$ cat src/rtl/rx_cmd_decoder.sv
// ============================================================================
// Module   : rx_cmd_decoder
// Purpose  : Assembles synchronized RX bytes into write/read/ALU command frames
//            and issues single-cycle registered register-file and ALU strobes.
//            Optional mid-frame idle timeout: define CMD_TIMEOUT_EN.
// Revision : 1.0 - initial release
// ============================================================================
`default_nettype none

module rx_cmd_decoder #(
  parameter int DATA_WIDTH     = 8,
  parameter int ADDR_WIDTH     = 4,
  parameter int FUN_WIDTH      = 4,
  parameter int TIMEOUT_CYCLES = 1024
) (
  input  logic                  CLK,
  input  logic                  RST,
  input  logic [DATA_WIDTH-1:0] rx_data,
  input  logic                  rx_valid,
  output logic                  wr_en,
  output logic                  rd_en,
  output logic [ADDR_WIDTH-1:0] addr,
  output logic [DATA_WIDTH-1:0] wr_data,
  output logic                  alu_en,
  output logic [FUN_WIDTH-1:0]  alu_fun,
  output logic                  clk_gate_en,
  output logic                  frame_done,
  output logic                  cmd_err
);

  localparam logic [DATA_WIDTH-1:0] c_OP_WR     = DATA_WIDTH'(8'hAA);
  localparam logic [DATA_WIDTH-1:0] c_OP_RD     = DATA_WIDTH'(8'hBB);
  localparam logic [DATA_WIDTH-1:0] c_OP_ALU_AB = DATA_WIDTH'(8'hCC);
  localparam logic [DATA_WIDTH-1:0] c_OP_ALU    = DATA_WIDTH'(8'hDD);

  typedef enum logic [2:0] {
    S_IDLE    = 3'd0,
    S_WR_ADDR = 3'd1,
    S_WR_DATA = 3'd2,
    S_RD_ADDR = 3'd3,
    S_OP_A    = 3'd4,
    S_OP_B    = 3'd5,
    S_ALU_FUN = 3'd6
  } state_t;

  state_t                r_state, w_state_nx;
  logic                  r_wr_en, w_wr_en_nx;
  logic                  r_rd_en, w_rd_en_nx;
  logic                  r_alu_en, w_alu_en_nx;
  logic                  r_frame_done, w_frame_done_nx;
  logic                  r_cmd_err, w_cmd_err_nx;
  logic                  r_clk_gate_en, w_clk_gate_en_nx;
  logic [ADDR_WIDTH-1:0] r_addr, w_addr_nx;
  logic [DATA_WIDTH-1:0] r_wr_data, w_wr_data_nx;
  logic [FUN_WIDTH-1:0]  r_alu_fun, w_alu_fun_nx;
  logic                  w_timeout;

`ifdef CMD_TIMEOUT_EN
  localparam int c_CNT_W = (TIMEOUT_CYCLES > 2) ? $clog2(TIMEOUT_CYCLES) : 1;
  localparam logic [c_CNT_W-1:0] c_CNT_MAX = c_CNT_W'(TIMEOUT_CYCLES - 1);

  logic [c_CNT_W-1:0] r_to_cnt;

  // An arriving byte on the expiry cycle takes priority over the abort.
  assign w_timeout = (r_state != S_IDLE) && !rx_valid && (r_to_cnt == c_CNT_MAX);

  always_ff @(posedge CLK or negedge RST) begin
    if (!RST) begin
      r_to_cnt <= '0;
    end else if ((r_state == S_IDLE) || rx_valid || w_timeout) begin
      r_to_cnt <= '0;
    end else begin
      r_to_cnt <= r_to_cnt + c_CNT_W'(1);
    end
  end
`else
  logic w_unused_timeout;
  assign w_unused_timeout = ^32'(TIMEOUT_CYCLES);
  assign w_timeout        = 1'b0;
`endif

  always_ff @(posedge CLK or negedge RST) begin
    if (!RST) begin
      r_state       <= S_IDLE;
      r_wr_en       <= 1'b0;
      r_rd_en       <= 1'b0;
      r_alu_en      <= 1'b0;
      r_frame_done  <= 1'b0;
      r_cmd_err     <= 1'b0;
      r_clk_gate_en <= 1'b0;
      r_addr        <= '0;
      r_wr_data     <= '0;
      r_alu_fun     <= '0;
    end else begin
      r_state       <= w_state_nx;
      r_wr_en       <= w_wr_en_nx;
      r_rd_en       <= w_rd_en_nx;
      r_alu_en      <= w_alu_en_nx;
      r_frame_done  <= w_frame_done_nx;
      r_cmd_err     <= w_cmd_err_nx;
      r_clk_gate_en <= w_clk_gate_en_nx;
      r_addr        <= w_addr_nx;
      r_wr_data     <= w_wr_data_nx;
      r_alu_fun     <= w_alu_fun_nx;
    end
  end

  always_comb begin
    w_state_nx       = r_state;
    w_wr_en_nx       = 1'b0;
    w_rd_en_nx       = 1'b0;
    w_alu_en_nx      = 1'b0;
    w_frame_done_nx  = 1'b0;
    w_cmd_err_nx     = 1'b0;
    // The gate survives the alu_en cycle and falls on the one after it.
    w_clk_gate_en_nx = r_clk_gate_en & ~r_alu_en;
    w_addr_nx        = r_addr;
    w_wr_data_nx     = r_wr_data;
    w_alu_fun_nx     = r_alu_fun;

    if (w_timeout) begin
      w_state_nx       = S_IDLE;
      w_cmd_err_nx     = 1'b1;
      w_clk_gate_en_nx = 1'b0;
    end else if (rx_valid) begin
      case (r_state)
        S_IDLE: begin
          if (rx_data == c_OP_WR) begin
            w_state_nx = S_WR_ADDR;
          end else if (rx_data == c_OP_RD) begin
            w_state_nx = S_RD_ADDR;
          end else if (rx_data == c_OP_ALU_AB) begin
            w_state_nx       = S_OP_A;
            w_clk_gate_en_nx = 1'b1;
          end else if (rx_data == c_OP_ALU) begin
            w_state_nx       = S_ALU_FUN;
            w_clk_gate_en_nx = 1'b1;
          end else begin
            w_cmd_err_nx = 1'b1;
          end
        end
        S_WR_ADDR: begin
          w_addr_nx  = rx_data[ADDR_WIDTH-1:0];
          w_state_nx = S_WR_DATA;
        end
        S_WR_DATA: begin
          w_wr_data_nx    = rx_data;
          w_wr_en_nx      = 1'b1;
          w_frame_done_nx = 1'b1;
          w_state_nx      = S_IDLE;
        end
        S_RD_ADDR: begin
          w_addr_nx       = rx_data[ADDR_WIDTH-1:0];
          w_rd_en_nx      = 1'b1;
          w_frame_done_nx = 1'b1;
          w_state_nx      = S_IDLE;
        end
        S_OP_A: begin
          w_addr_nx    = ADDR_WIDTH'(0);
          w_wr_data_nx = rx_data;
          w_wr_en_nx   = 1'b1;
          w_state_nx   = S_OP_B;
        end
        S_OP_B: begin
          w_addr_nx    = ADDR_WIDTH'(1);
          w_wr_data_nx = rx_data;
          w_wr_en_nx   = 1'b1;
          w_state_nx   = S_ALU_FUN;
        end
        S_ALU_FUN: begin
          w_alu_fun_nx    = rx_data[FUN_WIDTH-1:0];
          w_alu_en_nx     = 1'b1;
          w_frame_done_nx = 1'b1;
          w_state_nx      = S_IDLE;
        end
        default: w_state_nx = S_IDLE;
      endcase
    end
  end

  assign wr_en       = r_wr_en;
  assign rd_en       = r_rd_en;
  assign addr        = r_addr;
  assign wr_data     = r_wr_data;
  assign alu_en      = r_alu_en;
  assign alu_fun     = r_alu_fun;
  assign clk_gate_en = r_clk_gate_en;
  assign frame_done  = r_frame_done;
  assign cmd_err     = r_cmd_err;

endmodule

`default_nettype wire
$ cat config.mk
export PLATFORM = asap7
export DESIGN_NAME = rx_cmd_decoder
export DESIGN_NICKNAME = d
export VERILOG_FILES = /design/src/rtl/rx_cmd_decoder.sv
export SDC_FILE = /design/constraint.sdc
export NUM_CORES = 1
export LEC_CHECK = 0
export BUFFER_PORTS_ARGS = -buffer_cell BUFx2_ASAP7_75t_R
export CORE_ASPECT_RATIO = 1.4
export CORE_MARGIN = 1
export CORE_UTILIZATION = 46
export CORNER = BC
export DETAILED_ROUTE_END_ITERATION = 6
export PLACE_DENSITY = 0.69
export RECOVER_POWER = 100
export SYNTH_ARGS = -nofsm -noshare
export SYNTH_HDL_FRONTEND = slang
export SYNTH_SLANG_ARGS = --single-unit
$ cat constraint.sdc
# times in ps, capacitances in fF
create_clock -name CLK -period 310 [get_ports CLK]
set_input_delay 62 -clock CLK [delete_from_list [all_inputs] [get_ports CLK]]
set_output_delay 62 -clock CLK [all_outputs]
set_load 2 [all_outputs]
==> summary.txt, run 1 <==
Yosys
  – FF+latch count, synth: 25
  – Synth unique cells: 28
  – Post-Syn Area: 18.7 sq um
  – Register area share after synthesis: 50.7%
  – Syn_area_per_cell: 0.139 sq um
  – Count leader, synth: INVx1
  – Largest area contributor in the netlist: DFFASRHQNx1
  – Synth Instances: 135
  – Synth top area cells: DFFASRHQNx1 (51%), INVx1 (7.2%), AND2x2 (6.5%)
  – Commonest cells post-synth: INVx1 (31), DFFASRHQNx1 (25), AND2x2 (14)
  – Yosys warns: 1
  – Post-synth ARST share: 100%
  – Synth top area share: 50.7%
  – Ys flop type: DFFASRHQNx1

Floorplan
  – Die height: 9.55 microns
  – I/O pin count: 33
  – Starting Density: 48.0%
  – Core box area: 39.0 sq um
  – Row cnt: 27
  – Width of the die: 7.39 microns
  – Die footprint: 70.5 sq um

Detailed routing
  – DRC Markers: 0
  – WL M4: 34 microns
  – WL M3: 185 microns
  – Total number of vias: 1327
  – Drt pass-1 iters: 2
  – Final WL: 346 microns
  – Via-to-Cell Ratio: 5.44
  – Mean routed wirelength per cell: 1.42 microns
  – Initial DRC Count: 40
  – ANT nets after route: 0
  – Wl on M2: 110 microns

Global route
  – Grt total ovfl: 0
  – First-pass GRT wire length: 573 microns
  – All-layer global routing usage: 6.55%
  – Largest net degree at the start of global routing: 26
  – Vias in the first global route: 1307

Worst setup path
  – Crit path to: wr_data[6]
  – Setup CP Type: reg -> reg
  – Crit path from: r_state[2]
  – Crit-path cells: INVx1 > OR3x1 > AO21x1 > INVx1 > AO21x2
  – Critical path arrival: 247 ps
  – R2r endpoint: wr_data[6]
  – CP peak stage delay: 72 ps
  – Critical-path top delay cell: DFFASRHQNx1
  – Required @ worst endpoint: 334 ps
  – Reg2reg path depth: 5
  – Reg-to-Reg Start: r_state[2]
  – Crit Path Max Fanout: 12
  – Most used cell, CP: INVx1
  – Critical Path Source Type: register
  – Endpoint type of the worst setup path: register
  – Reg2reg setup slack: 87 ps

Hold path
  – Hold crit path type: in -> async

Flow run
  – Max cap viols: 0

STA
  – Minimum clock period: 223 ps
  – Final Hold Fails: 0
  – RSZ-0062 raised after global routing: false
  – Final period utilization: 72.0%
  – Setup TNS: 0 ps
  – Max frequency: 4480 MHz
  – Final WS setup: 86.7 ps
  – Hold_ws: 31.3 ps
  – Max-slew headroom: 74.8%
  – Max-slew violations: 0
  – Worst Clk Skew: 2.63 ps
  – Worst slew pin tran: 80.8 ps
  – Final setup vio count: 0

Clocking
  – CTS Buffer Depth: 2
  – Hold-fix buffers, CTS: 0
  – Clock Latency Late Sink: 36 ps
  – H-Tree Depth: 1
  – CTS tree: done
  – CTS Buf Count: 3
  – Worst-path clk slew: 29 ps
  – # Post-CTS Setup Buffers: 0
  – Clock sink count: 25
  – Post-cts repair resize count: 0
  – Clock root cell: BUFx2

Power
  – Final Power: 382 uW
  – Power Dens Cells: 16300 nW/um^2
  – Lkg Pwr: 10.6 nW
  – VDD IR max: 5.70 mV

Layout
  – Final net count: 202
  – Layout Utilization: 60.0%
  – Area Overhead vs Synth: 24.9%
  – # fillers: 233
  – Design area: 23.4 sq um
  – Finished Layout Cells: 244
  – Antenna cells: 0
  – Share of cells above drive strength 1: 36.3%

Placement
  – GPL Wtd Cong: 0.497
  – Placed cell area: 23.1 sq um
  – PortBufs: 32
  – Inst Count DP: 240
  – Setup WS pre-CTS: 110 ps
  – HPWL after DPL: 278 microns

Run status
  – Status: finished, final reports clean
state kept, by name, summed over array words and instances (netlist names):
signal,cells
addr,4
alu_en,1
alu_fun,4
clk_gate_en,1
cmd_err,1
frame_done,1
r_state,3
rd_en,1
wr_data,8
wr_en,1
worst max-delay path: cells and delay by family (launching register included):
family	cells	cell delay (ps)
DFF	1	72
buffers and inverters	2	59
AOI/OAI and AO/OA	2	53
and+or+nand+nor	1	26
routing by layer:
layer,vias to the layer above,GRT usage [%],share of wire [%]
M1,518,-,-
M2,715,12.6,32
M3,73,14.0,53
M4,21,2.48,9.8
M5,0,2.75,4.3
M6,0,0,0
M7,-,0,0
area by class of cell:
cell class / instances / area [sq um] / share of cell area [%]
well taps: 54 / 1.57 / 6.74
inverters: 34 / 1.53 / 6.55
repair buffers: 32 / 2.33 / 9.98
clock buffers: 4 / 0.292 / 1.25
flip-flops and latches: 25 / 9.48 / 40.5
tie cells: 25 / 1.09 / 4.68
multi-input cells: 70 / 7.07 / 30.3
logic make-up after synthesis:
kind of cell    Yosys count  share of synthesized area (%)
buf+inv                  39                           11.3
compound gates           35                           20.3
simple gates             34                           16.6
flops                    25                           50.7
xor+xnor                  1                          0.857
other cells               1                          0.234
worst min path at each step:
stage,startpoint,endpoint,slack [ps]
6_report,RST,clk_gate_en,31
3_3_place_gp,alu_en,clk_gate_en,42
5_1_grt,RST,clk_gate_en,33
4_1_cts,RST,clk_gate_en,34
3_5_place_dp,alu_en,clk_gate_en,43
2_1_floorplan,alu_en,clk_gate_en,42
cell usage in the layout (no fill, tap or decap), types with 2 or more instances in the layout:
master,synthesis,routed
AO22x1,3,3
OR2x2,3,3
AND3x1,6,6
DFFASRHQNx1,25,25
AND4x1,3,3
OAI21x1,3,3
BUFx2,2,36
AND5x1,2,2
AND2x2,14,14
NAND2x1,3,3
TIEHIx1,1,25
AO21x1,12,12
INVx1,31,33
OA211x2,3,3
OA21x2,3,3
AO21x2,6,6
OR4x1,2,2
power by group:
| group | switching (mW) | total, mW | internal (mW) |
|---|---|---|---|
| clock | 0.0350 | 0.0523 | 0.0174 |
| sequential | 0.0154 | 0.158 | 0.142 |
| combinational | 0.0843 | 0.172 | 0.0876 |
| total | 0.135 | 0.382 | 0.247 |
Power figures use the tool's default switching activity.
==> inputs of run 2 (changes only) <==
PLACE_DENSITY = 0.71   (was 0.69)
clock period = 198 ps   (was 310 ps; I/O delays follow)
==> summary.txt, run 2 (synthesis results as in run 1) <==
Run status
  – Status: finished, final reports clean

Layout
  – Commonest non-fill, non-tap cells in the layout: BUFx2 (38), INVx1 (32), DFFASRHQNx1 (25), TIEHIx1 (25), AND2x2 (14)
  – Max reg flops: 8
  – Design area: 23.6 sq um
  – Share of cells above drive strength 1: 37.8%
  – # fillers: 242
  – Area Overhead vs Synth: 26.4%
  – Final net count: 205
  – Antenna cells: 0
  – Commonest non-fill, non-tap cell in the layout: BUFx2

STA
  – Final period utilization: 87.7%
  – Worst Clk Skew: 3.08 ps
  – Worst slew pin tran: 79.1 ps
  – Max-slew violations: 0
  – Setup TNS: 0 ps
  – Max frequency: 5760 MHz
  – Final WS setup: 24.4 ps
  – RSZ-0062 raised after global routing: false
  – Minimum clock period: 174 ps
  – Max-slew headroom: 75.3%
  – Final setup vio count: 0
  – Final Hold Fails: 0

Clocking
  – CTS tree: done
  – # Post-CTS Setup Buffers: 0
  – Post-cts repair resize count: 0
  – CTS Buffer Depth: 2
  – CTS Buf Count: 3
  – Clock sink count: 25
  – Hold-fix buffers, CTS: 0
  – Clock Latency Late Sink: 36 ps
  – Worst-path clk slew: 31 ps
  – H-Tree Depth: 1
  – Clock root cell: BUFx2

Flow run
  – Max cap viols: 0

Worst setup path
  – Setup CP Type: reg -> reg
  – R2r endpoint: wr_data[1]
  – Reg-to-Reg Start: r_state[0]
  – Crit-path cells: INVx4 > OR3x1 > AO21x1 > INVx4 > AO21x2
  – Required @ worst endpoint: 222 ps
  – Critical-path top delay cell: DFFASRHQNx1
  – Most used cell, CP: INVx4
  – Critical Path Source Type: register
  – Critical path arrival: 198 ps
  – Crit Path Max Fanout: 9
  – Reg2reg path depth: 5
  – CP delay by family, top: flip-flops
  – Reg2reg setup slack: 24 ps
  – CP peak stage delay: 57 ps
  – CP bufs+invs: 2
  – Endpoint type of the worst setup path: register

Floorplan
  – Row cnt: 27
  – I/O pin count: 33
  – Die footprint: 70.5 sq um
  – Starting Density: 48.0%
  – Width of the die: 7.39 microns
  – Core box area: 39.0 sq um
  – Die height: 9.55 microns

Placement
  – PortBufs: 32
  – Setup WS pre-CTS: 29.1 ps
  – HPWL after DPL: 272 microns
  – GPL Wtd Cong: 0.515
  – Placed cell area: 23.4 sq um

Detailed routing
  – ANT nets after route: 0
  – WL M4: 32 microns
  – Final WL: 341 microns
  – Wl on M2: 115 microns
  – Total number of vias: 1314
  – WL M3: 182 microns
  – Drt pass-1 iters: 3
  – Via-to-Cell Ratio: 5.32
  – DRC Markers: 0
  – Initial DRC Count: 67
  – Mean routed wirelength per cell: 1.38 microns

Global route
  – Largest net degree at the start of global routing: 26
  – All-layer global routing usage: 6.47%
  – First-pass GRT wire length: 576 microns
  – Vias in the first global route: 1323
  – Grt total ovfl: 0

Power
  – VDD IR max: 7.18 mV
  – Lkg Pwr: 10.9 nW
  – Power Dens Cells: 25400 nW/um^2

Hold path
  – Hold crit path type: in -> async
[run 2: how the worst max path moves through the flow]
stage / cells past startpoint / endpoint / from / slack [ps]
2_1_floorplan: 6 / r_state[1] / r_state[0] / 42
3_3_place_gp: 5 / wr_data[7] / r_state[0] / 30
3_5_place_dp: 5 / wr_data[7] / r_state[0] / 29
4_1_cts: 5 / wr_data[7] / r_state[0] / 23
5_1_grt: 5 / wr_data[5] / r_state[0] / 18
6_report: 5 / wr_data[1] / r_state[0] / 24
[run 2: report_power, final]
part           switching [mW]  total (mW)  internal (mW)
Combinational           0.133       0.271          0.138
Sequential             0.0230       0.246          0.223
Clock                  0.0561      0.0833         0.0272
Total                   0.212       0.600          0.388
[run 2: layout make-up]
| class | instances | area, sq um | area share [%] |
|---|---|---|---|
| Inverter | 34 | 1.57 | 6.66 |
| Tap cell | 54 | 1.57 | 6.66 |
| Clock buffer | 4 | 0.292 | 1.23 |
| Tie cell | 25 | 1.09 | 4.62 |
| Sequential cell | 25 | 9.48 | 40.1 |
| Timing Repair Buffer | 35 | 2.57 | 10.9 |
| Multi-Input combinational cell | 70 | 7.07 | 29.9 |
[run 2: worst register-to-register path, stage by stage, from the launching register on]
cell         delay (ps)
DFFASRHQNx1          57
INVx4                12
OR3x1                21
AO21x1               34
INVx4                18
AO21x2               20
[run 2: per-stage QoR]
stage / cells / utilization (%) / hold WS [ps] / power, mW
after floorplan: 159 / - / 22.7 / 0.459
after global placement: 243 / 60.0 / 42.4 / 0.521
after detailed placement: 243 / 60.0 / 43.5 / 0.525
after CTS: 247 / 60.8 / 10.7 / 0.605
after global routing: 247 / 60.7 / 10.2 / 0.622
final: 247 / 60.7 / 9.80 / 0.600
[run 2: metal layers]
metal  GRT usage [%]  part of all wire, %  vias to the layer above
M1                 -                    -                      524
M2              12.9                   34                      707
M3              14.4                   53                       68
M4              2.17                  9.4                       15
M5              1.68                  3.2                        0
M6                 0                    0                        0
M7                 0                    0                        -
